## src/rtl/tx_arbiter.sv

```systemverilog
// tx_arbiter: round-robin arbiter feeding two requesters into one UART transmitter.
module tx_arbiter #(
  parameter int DATA_WIDTH = 8,
  parameter int TIMEOUT    = 4
) (
  input  logic                  CLK,
  input  logic                  RST,
  input  logic                  req0_valid,
  input  logic                  req1_valid,
  input  logic [DATA_WIDTH-1:0] req0_data,
  input  logic [DATA_WIDTH-1:0] req1_data,
  output logic                  req0_ack,
  output logic                  req1_ack,
  input  logic                  tx_busy,
  output logic                  tx_valid,
  output logic [DATA_WIDTH-1:0] tx_data,
  output logic [1:0]            grant,
  output logic                  arb_busy,
  output logic                  err_timeout
);
  localparam logic [1:0] IDLE      = 2'd0;
  localparam logic [1:0] LAUNCH    = 2'd1;
  localparam logic [1:0] WAIT_BUSY = 2'd2;
  localparam logic [1:0] WAIT_DONE = 2'd3;
  logic [1:0] state, state_nx;
  logic [3:0] cnt, cnt_nx;
  logic       last_grant, go, win1, timeout_hit;
  // last_grant is 1 when req1 won last, so a tie goes to req0
  always_comb begin
    go          = state == IDLE && !tx_busy && (req0_valid || req1_valid);
    win1        = req1_valid && (!req0_valid || !last_grant);
    timeout_hit = state == WAIT_BUSY && !tx_busy && cnt == 4'(TIMEOUT - 1);
    state_nx    = state == IDLE      ? (go ? LAUNCH : IDLE) :
                  state == LAUNCH    ? WAIT_BUSY :
                  state == WAIT_BUSY ? (tx_busy ? WAIT_DONE : timeout_hit ? IDLE : WAIT_BUSY) :
                                       (tx_busy ? WAIT_DONE : IDLE);
    cnt_nx      = state == WAIT_BUSY && state_nx == WAIT_BUSY ? (&cnt ? cnt : cnt + 4'd1) : 4'd0;
  end
  always_ff @(posedge CLK or posedge RST) begin
    if (RST) begin
      state       <= IDLE;
      cnt         <= 4'd0;
      last_grant  <= 1'b1;
      tx_valid    <= 1'b0;
      tx_data     <= '0;
      grant       <= 2'b00;
      arb_busy    <= 1'b0;
      req0_ack    <= 1'b0;
      req1_ack    <= 1'b0;
      err_timeout <= 1'b0;
    end else begin
      state       <= state_nx;
      cnt         <= cnt_nx;
      tx_valid    <= go;
      req0_ack    <= go && !win1;
      req1_ack    <= go && win1;
      err_timeout <= timeout_hit;
      arb_busy    <= state_nx != IDLE;
      grant       <= go ? {win1, !win1} : state_nx == IDLE ? 2'b00 : grant;
      if (go) begin
        tx_data    <= win1 ? req1_data : req0_data;
        last_grant <= win1;
      end
    end
  end
endmodule

```

## config.mk

```make
export PLATFORM = ihp-sg13g2
export DESIGN_NAME = tx_arbiter
export DESIGN_NICKNAME = d
export VERILOG_FILES = /design/src/rtl/tx_arbiter.sv
export SDC_FILE = /design/constraint.sdc
export NUM_CORES = 1
export LEC_CHECK = 0
export BUFFER_PORTS_ARGS = -buffer_cell sg13g2_buf_2
export CAP_MARGIN = 20
export CORE_MARGIN = 20
export CORE_UTILIZATION = 46
export CTS_CLUSTER_DIAMETER = 100
export DETAILED_ROUTE_END_ITERATION = 6
export GPL_TIMING_DRIVEN = 0
export PLACE_DENSITY = 0.76
export SYNTH_ARGS = -nofsm -noshare
export SYNTH_HDL_FRONTEND = slang
export SYNTH_SLANG_ARGS = --single-unit
```

## constraint.sdc

```tcl
create_clock -name CLK -period 0.9 [get_ports CLK]
set_input_delay 0.135 -clock CLK [delete_from_list [all_inputs] [get_ports CLK]]
set_output_delay 0.135 -clock CLK [all_outputs]
set_load 0.05 [all_outputs]
```

==> reports/results.tsv, run 1 <==
metric	value	unit
status	finished, violations left	
violations	setup timing	
htreeDepth	2	
place_ws	-0.317	ns
worstSetupPathType	flip-flop to flip-flop	
crit_chain	nor3_2 > buf_8 > buf_16 > buf_16 > nand4_1 > nand3_1	
p_per_area	1360	mW/mm²
drv_fanout	0	
grt_pass1_wl	6370	µm
syn_inst	103	
setup_ws	-0.0308	ns
viasPerCell	6.14	
ys_seq_area_frac	0.560	
vdd_drop_max	11.5	mV
synthesis.nets	124	
clk_path_buf_depth	2	
cts.clk_slew.worst_paths	0.06	ns
antenna_cells	0	
firstDrtPassIters	4	
timing.fmax	1070	MHz
start_util	0.495	
via_count	976	
dp_hpwl	3190	µm
drt_iter0_markers	73	
finish.utilization	0.639	
synth_top_area_cell	dfrbpq_1	
cp_data_arrival_time	1.01	ns
layout_min_cycle_time	0.931	ns
core_area	0.00389	mm²
cts_tree	done	
clock-sinks	22	
rows	16	
wl_per_cell	25.8	µm
clock_latency	0.20	ns
area_delta_synth_final	29.2	%
critical_path.max_fanout	8	
synth_warnings	1	
die_h	105	µm
gr-total-overflow	0	
setup_violations	6	
drive_above_1_share	0.352	
io_buffers	35	
required	0.98	ns
fin_nets	180	
gp_congestion	0.571	
rsz0062_at_grt	yes	
hold_viol_final	0	
critical_path.startpoint	state[0]	
skew	0.00815	ns
yosysMostFrequentCell	dfrbpq_1	
maxSlewHeadroom	0.907	
yosysTopAreaCellShare	0.560	
r2r_start	state[0]	
grt_use_total	0.0542	
routed_wl	4110	µm
placed_area	0.00232	mm²
power	3.38	mW
cts_buffers	5	
syn_area	0.00193	mm²
ant_nets	0	
placedCellCount	149	
design_area	0.00249	mm²
grt_pass1_vias	998	
leakage	105	nW
antenna_found_initial	0	
io_pins	36	
synthFlopType	dfrbpq_1	
cts_root_buf	buf_2	
fin_setup_tns	-0.0958	ns
grt_max_degree	9	
ys_ff_latch	22	
tightestPinTransition	0.232	ns
cp-end-kind	flip-flop	
startpoint_type	flip-flop	
tap_cells	0	
max_stage_delay	0.23	ns
slowest_stage	dfrbpq_2	
fin_crit_sh	1.03	
dieWidth	105	µm
min_from	req0_data[7]	
drc_errors	0	
netlist_top_cells_count	dfrbpq_1 (22), nand4_1 (16), nand3_1 (10), o21ai_1 (9)	
crit_top_cell	buf_16	
slew_viol_final	0	
synth_area_leaders	dfrbpq_1 (56%), nand4_1 (9.0%), nand3_1 (4.7%)	
synth.avg_cell_area	18.7	µm²
finalNonFillerCells	159	
hold_path_class	primary input to flip-flop	
design.die.area	0.0110	mm²
worst_hold_slack	0.137	ns
hold_buffers	0	
yosys.cell_types.count	24	
maxCapViolCount	0	
==> kinds of logic (layout without fill, tap and decap cells) <==
logic type,Yosys count,count (layout),share of synthesized area
AND/OR/NAND/NOR,57,57,0.295
buffers and inverters,7,63,0.0575
multiplexers,1,1,0.0104
flip-flops,22,22,0.560
AO/OA/AOI/OAI,16,16,0.0773
==> per-layer routing <==
metal | GRT usage | share of wire | vias to the layer above | routed length, µm
Metal1 | - | - | 509 | -
Metal2 | 0.145 | 0.55 | 450 | 2240
Metal3 | 0.0804 | 0.43 | 17 | 1790
Metal4 | 0 | 0.020 | 0 | 84
Metal5 | 0 | 0 | - | 0
==> report_power, final <==
group,internal [mW],switching [mW]
clock,0.118,0.206
combinational,0.469,0.727
sequential,1.74,0.121
==> layout by cell type, fill, tap and decap left out, types with 2 or more instances in the layout <==
cell type / Yosys / routed
buf_8: 3 / 3
nand2b_1: 4 / 3
dfrbpq_1: 22 / 20
a21oi_1: 6 / 6
inv_1: 2 / 4
buf_4: 2 / 2
buf_1: 0 / 11
nand4_1: 16 / 16
nand3_1: 10 / 10
nand3b_1: 2 / 2
buf_2: 0 / 41
buf_16: 0 / 2
nand2_1: 6 / 6
nor3_1: 2 / 2
o21ai_1: 9 / 9
nor2_1: 3 / 3
and3_1: 2 / 2
or3_1: 2 / 2
and2_1: 4 / 4
dfrbpq_2: 0 / 2
==> worst max-delay path, delay by kind of cell (launching register included) <==
| kind | cells | cell delay (ns) |
|---|---|---|
| AND/OR/NAND/NOR | 3 | 0.33 |
| buffers and inverters | 3 | 0.26 |
| flip-flops | 1 | 0.23 |
==> what timing repair did <==
| item | in CTS | in global routing |
|---|---|---|
| setup buffers | 3 | 1 |
| pin swaps | 14 | 3 |
| endpoints found under the setup margin | 10 | 15 |
| resized for setup | 10 | 3 |
==> area by class of cell <==
class | instances | area [µm²]
Buffer | 4 | 98.0
Clock buffer | 5 | 45.4
Clock inverter | 2 | 10.9
Fill cell | 198 | 1400
Inverter | 2 | 10.9
Multi-Input combinational cell | 74 | 742
Sequential cell | 22 | 1080
Timing Repair Buffer | 50 | 499
==> worst paths after layout <==
| path | cells after the start | end | slack [ns] |
|---|---|---|---|
| min | 3 | tx_data[7] | 0.14 |
| max reg2reg | 6 | tx_data[3] | -0.03 |
| min reg2reg | 1 | cnt[0] | 0.31 |
| min in group asynchronous | 3 | cnt[3] | 0.26 |
| max | 6 | tx_data[3] | -0.03 |
| max in group asynchronous | 4 | cnt[2] | 0.33 |
==> registers in the layout, summed over array words and instances (netlist names) <==
register     cells
tx_data          8
req0_ack         1
tx_valid         1
cnt              4
last_grant       1
arb_busy         1
req1_ack         1
grant            2
err_timeout      1
state            2
Note: power is estimated with default switching activity, not from simulation.
==> run 2, diff against run 1 <==
--- a/config.mk
+++ b/config.mk
@@ -13,6 +13,7 @@
 export DETAILED_ROUTE_END_ITERATION = 6
 export GPL_TIMING_DRIVEN = 0
 export PLACE_DENSITY = 0.76
+export REMOVE_ABC_BUFFERS = 1
 export SYNTH_ARGS = -nofsm -noshare
 export SYNTH_HDL_FRONTEND = slang
 export SYNTH_SLANG_ARGS = --single-unit
==> run 2 against run 1 <==
Compared with the run above:
- the flow now finishes without violations
- utilization shrank 2.3 points
- wire length shrank 0.54%
- worst hold slack lost 0.0071 ns
- register-to-register slack gained 0.07 ns
- non-clock buffer count shrank 1
- die area is the same
- largest power group unchanged
==> reports/results.tsv, run 2 (synthesized netlist as in run 1, its figures left out) <==
metric	value	unit	change
status	finished, final reports clean		
viasPerCell	5.91		-3.8%
ant_nets	0		unchanged
dp_hpwl	3140	µm	-1.8%
gr-total-overflow	0		unchanged
layout_min_cycle_time	0.856	ns	-0.0746 ns
antenna_found_initial	0		unchanged
cts_root_buf	buf_2		
dr_wl_metal3	1820	µm	+1.9%
clock-sinks	22		unchanged
grt_pass1_vias	928		-7.0%
die_h	105	µm	unchanged
drc_errors	0		unchanged
leakage	107	nW	+2.3%
largest_reg_flops	8		unchanged
tap_cells	0		unchanged
rsz0062_at_grt	yes		
maxCapViolCount	0		unchanged
area_delta_synth_final	24.5	%	
htreeDepth	2		unchanged
drt_iter0_markers	33		-55%
via_count	933		-4.4%
top_regs	tx_data x8, cnt x4		
design_area	0.00240	mm²	-3.6%
wl_per_cell	25.9	µm	about the same
hold_viol_final	0		unchanged
clock_latency	0.20	ns	about the same
design.die.area	0.0110	mm²	unchanged
final_common_cell	buf_2		
power	3.32	mW	-1.9%
grt_use_total	0.0537		-0.000483
vdd_drop_max	17.0	mV	+47%
wl_metal2	2220	µm	-0.98%
power_frac_seq	0.563		+0.012
dieWidth	105	µm	unchanged
firstDrtPassIters	4		unchanged
clkPwrFrac	0.097		about the same
maxSlewHeadroom	0.902		-0.00564
fin_crit_sh	0.951		-0.0829
critical_path.max_fanout	6		-2
finish.utilization	0.616		-0.0233
grt_pass1_wl	6260	µm	-1.7%
drv_fanout	0		unchanged
slew_viol_final	0		unchanged
hold_path_class	primary input to flip-flop		
regMostFlops	tx_data		
drive_above_1_share	0.348		-0.00410
fin_nets	179		-0.56%
cts_buffers	5		unchanged
cp_data_arrival_time	0.93	ns	-0.08 ns
switchingPower	1.04	mW	-1.4%
gp_congestion	0.577		+1.1%
routed_wl	4090	µm	-0.54%
timing.fmax	1170	MHz	+8.7%
core_area	0.00389	mm²	unchanged
io_pins	36		unchanged
placed_area	0.00223	mm²	-4.0%
p_per_area	1380	mW/mm²	+1.8%
cp-end-kind	flip-flop		
swShare	0.313		+0.00148
fin_setup_tns	0	ns	+0.0958 ns
cts.clk_slew.worst_paths	0.07	ns	about the same
skew	0.0102	ns	+0.00208 ns
cts_tree	done		
grt_max_degree	9		unchanged
startpoint_type	flip-flop		
setup_violations	0		-6
io_buffers	35		unchanged
worstSetupPathType	flip-flop to flip-flop		
mostFrequentLayoutCells	buf_2 (42), dfrbpq_1 (20), nand4_1 (16), buf_1 (13), nand3_1 (10)		
internal_power	2.28	mW	-2.1%
pwr-share-comb	0.340		-0.014
wl_metal4	41	µm	-51%
required	0.98	ns	about the same
clk_path_buf_depth	2		unchanged
start_util	0.495		unchanged
tightestPinTransition	0.246	ns	+0.0141 ns
rows	16		unchanged
antenna_cells	0		unchanged
run 2: layer usage:
layer / vias to the layer above / track usage / part of all wire
Metal3: 12 / 0.0837 / 0.45
Metal4: 2 / 0 / 0.010
Metal2: 416 / 0.139 / 0.54
Metal1: 503 / - / -
Metal5: - / 0 / 0.0020
run 2: metrics by stage:
| stage | hold slack (ns) | std cells | setup WS, ns |
|---|---|---|---|
| 6_report | 0.130 | 158 | 0.0438 |
| 5_1_grt | 0.113 | 158 | -0.0102 |
| 4_1_cts | 0.129 | 154 | 0.00461 |
| 3_5_place_dp | 0.301 | 145 | -0.166 |
| 3_3_place_gp | 0.291 | 133 | -0.263 |
| 2_1_floorplan | 0.234 | 98 | -0.0926 |
run 2: power by group through the flow:
stage / Clock, mW / Sequential (mW) / Combinational (mW)
detailed placement: 0 / 1.90 / 1.02
CTS: 0.331 / 1.88 / 1.06
floorplan: 0 / 2.24 / 0.329
global route: 0.366 / 1.89 / 1.21
global placement: 0 / 1.89 / 0.980
finish: 0.321 / 1.87 / 1.13
run 2: area by class of cell:
type                       instances  area, µm²
clock buffer                       5       45.4
inverter                           2       10.9
sequential                        22       1080
timing repair buffer              53        501
fill                             209       1490
multi-input combinational         74        748
clock inverter                     2       10.9
run 2: repair_timing:
item	CTS	global route
pin swaps	0	5
hold buffers	0	0
setup buffers	2	4
gates resized for setup	6	9
endpoints found under the setup margin	9	9
run 2: path summary, 6_finish.rpt:
path                              start          to  slack, ns  depth (start not counted)
max in group asynchronous           RST      cnt[3]       0.28                          4
setup / recovery               state[0]    grant[1]       0.04                          5
hold reg to reg                  cnt[0]      cnt[0]       0.31                          1
hold / removal             req1_data[3]  tx_data[3]       0.13                          3
min in group asynchronous           RST    state[1]       0.30                          3
setup reg to reg               state[0]    grant[1]       0.04                          5
run 2: critical path, stage by stage (launching register included):
cell and delay [ns]:
dfrbpq_2 0.22, nor3_2 0.13, buf_8 0.11, buf_8 0.07, and3_1 0.13, or3_1 0.08
==> run 3, diff against run 2 <==
--- a/config.mk
+++ b/config.mk
@@ -7,12 +7,14 @@
 export LEC_CHECK = 0
 export BUFFER_PORTS_ARGS = -buffer_cell sg13g2_buf_2
 export CAP_MARGIN = 20
+export CELL_PAD_IN_SITES_DETAIL_PLACEMENT = 0
+export CELL_PAD_IN_SITES_GLOBAL_PLACEMENT = 1
 export CORE_MARGIN = 20
-export CORE_UTILIZATION = 46
+export CORE_UTILIZATION = 36
 export CTS_CLUSTER_DIAMETER = 100
 export DETAILED_ROUTE_END_ITERATION = 6
 export GPL_TIMING_DRIVEN = 0
-export PLACE_DENSITY = 0.76
+export PLACE_DENSITY_LB_ADDON = 0.1
 export REMOVE_ABC_BUFFERS = 1
 export SYNTH_ARGS = -nofsm -noshare
 export SYNTH_HDL_FRONTEND = slang
==> run 3 against run 2 <==
Compared with the run above:
- non-clock buffer count grew 3
- power grew 8.0%
- count of clock-buffer cells in the layout is the same
- clock skew shrank 0.0038 ns
- combinational power grew 15%
- final cell count grew 1.9%
- sequential power is essentially flat
- sequential share of layout area shrank 2.8 points
- highest routed layer is now Metal4
==> reports/results.tsv, run 3 (synthesized netlist as in run 1, its figures left out) <==
metric	value	unit	change
rows	18		+2
cp_data_arrival_time	0.94	ns	about the same
startpoint_type	flip-flop		
start_util	0.388		-0.107
antenna_cells	0		unchanged
ant_nets	0		unchanged
grt_pass1_wl	6830	µm	+9.1%
largest_reg_flops	8		unchanged
gr-total-overflow	0		unchanged
dieWidth	113	µm	+8.1%
timing.fmax	1150	MHz	-1.6%
wl_per_cell	27.4	µm	+5.8%
power	3.59	mW	+8.0%
vdd_drop_max	6.98	mV	-59%
slew_viol_final	0		unchanged
placed_area	0.00222	mm²	-0.33%
design_area	0.00255	mm²	+6.5%
worstSetupPathType	flip-flop to flip-flop		
cts.clk_slew.worst_paths	0.05	ns	-0.02 ns
num-fill-cells	297		+42%
drc_errors	0		unchanged
layout_min_cycle_time	0.870	ns	+0.0142 ns
area_delta_synth_final	32.6	%	
via_count	944		+1.2%
maxCapViolCount	0		unchanged
cts_tree	done		
crit_chain	buf_8 > or3_2 > o21ai_1 > nand3_1		
setup_violations	0		unchanged
dp_hpwl	3320	µm	+5.8%
routed_wl	4400	µm	+7.8%
clock-sinks	22		unchanged
core_area	0.00496	mm²	+28%
grt_pass1_vias	1013		+9.2%
fin_setup_tns	0	ns	unchanged
grt_max_degree	9		unchanged
drt_iter0_markers	40		+21%
fin_crit_sh	0.967		+0.0158
skew	0.00640	ns	-0.00382 ns
drive_above_1_share	0.366		+0.0184
grt_use_total	0.0503		-0.00342
die_h	113	µm	+8.1%
slowest_stage	or3_2		
top_regs	tx_data x8, cnt x4		
hold_path_class	primary input to flip-flop		
clk_path_buf_depth	2		unchanged
final_common_cell	buf_2		
max_stage_delay	0.25	ns	+0.03 ns
tap_cells	0		unchanged
clock_latency	0.19	ns	about the same
leakage	167	nW	+56%
p_per_area	1400	mW/mm²	+1.4%
mostFrequentLayoutCells	buf_2 (39), dfrbpq_1 (20), nand4_1 (16), nand3_1 (10), buf_1 (10)		
fin_nets	182		+1.7%
required	0.97	ns	about the same
drv_fanout	0		unchanged
io_pins	36		unchanged
regMostFlops	tx_data		
finish.utilization	0.514		-0.102
cp-end-kind	flip-flop		
firstDrtPassIters	4		unchanged
cts_buffers	5		unchanged
gp_congestion	0.491		-15%
hold_buffers	0		unchanged
status	finished, final reports clean		
tightestPinTransition	0.249	ns	+0.00246 ns
io_buffers	35		unchanged
cts_root_buf	buf_4		
htreeDepth	2		unchanged
rsz0062_at_grt	yes		
hold_viol_final	0		unchanged
design.die.area	0.0128	mm²	+17%
antenna_found_initial	0		unchanged
critical_path.max_fanout	8		+2
viasPerCell	5.86		-0.71%
maxSlewHeadroom	0.901		-0.000983
run 3: changes by cell type in the layout (fill, tap and decap cells not counted):
cell / previous run / this run
buf_1: 13 / 10
buf_2: 42 / 39
nand2b_2: 2 / 1
buf_4: 0 / 5
and3_1: 1 / 2
buf_16: 0 / 2
nand2b_1: 2 / 3
and3_2: 1 / 0
buf_8: 3 / 5
run 3: report_power, final:
group | switching, mW | internal (mW)
clock network | 0.213 | 0.211
registers | 0.114 | 1.75
logic | 0.746 | 0.552
run 3: final timing paths:
check | start | slack (ns) | cells past startpoint | to
max reg2reg | state[1] | 0.03 | 4 | tx_data[3]
min in group asynchronous | RST | 0.41 | 3 | state[1]
max in group asynchronous | RST | 0.18 | 4 | cnt[0]
max | state[1] | 0.03 | 4 | tx_data[3]
min | req1_data[4] | 0.14 | 3 | tx_data[4]
min reg2reg | cnt[0] | 0.31 | 1 | cnt[0]
run 3: per-layer routing:
layer	vias up	share of wire	track usage	routed length [µm]
Metal3	10	0.44	0.0801	1960
Metal2	423	0.54	0.127	2390
Metal1	511	-	-	-
Metal4	0	0.014	0	63
Metal5	-	0	0	0
run 3: through the flow:
stage	setup WS [ns]	std cells	hold WS (ns)
after floorplan	-0.0926	98	0.234
after global placement	-0.352	133	0.290
after detailed placement	-0.376	144	0.297
after CTS	0.00214	157	0.142
after global routing	-0.0230	161	0.138
final	0.0295	161	0.143
run 3: worst max-delay path: cells and delay by family, from the launching register on:
family / cells / cell delay, ns
AO/OA/AOI/OAI: 1 / 0.13
buffers and inverters: 1 / 0.08
flip-flops: 1 / 0.21
AND/OR/NAND/NOR: 2 / 0.33
run 3: final cells by class:
cell class / count / area (µm²) / area share
Clock buffer: 5 / 72.6 / 0.0284
Clock inverter: 2 / 10.9 / 0.00426
Inverter: 2 / 10.9 / 0.00426
Multi-Input combinational cell: 74 / 742 / 0.291
Sequential cell: 22 / 1080 / 0.424
Timing Repair Buffer: 56 / 635 / 0.249
run 3: timing repair:
item | CTS | global route
setup buffers | 6 | 4
pin swaps | 5 | 17
gates cloned | 0 | 0
endpoints found under the setup margin | 12 | 16
gates resized for setup | 14 | 13
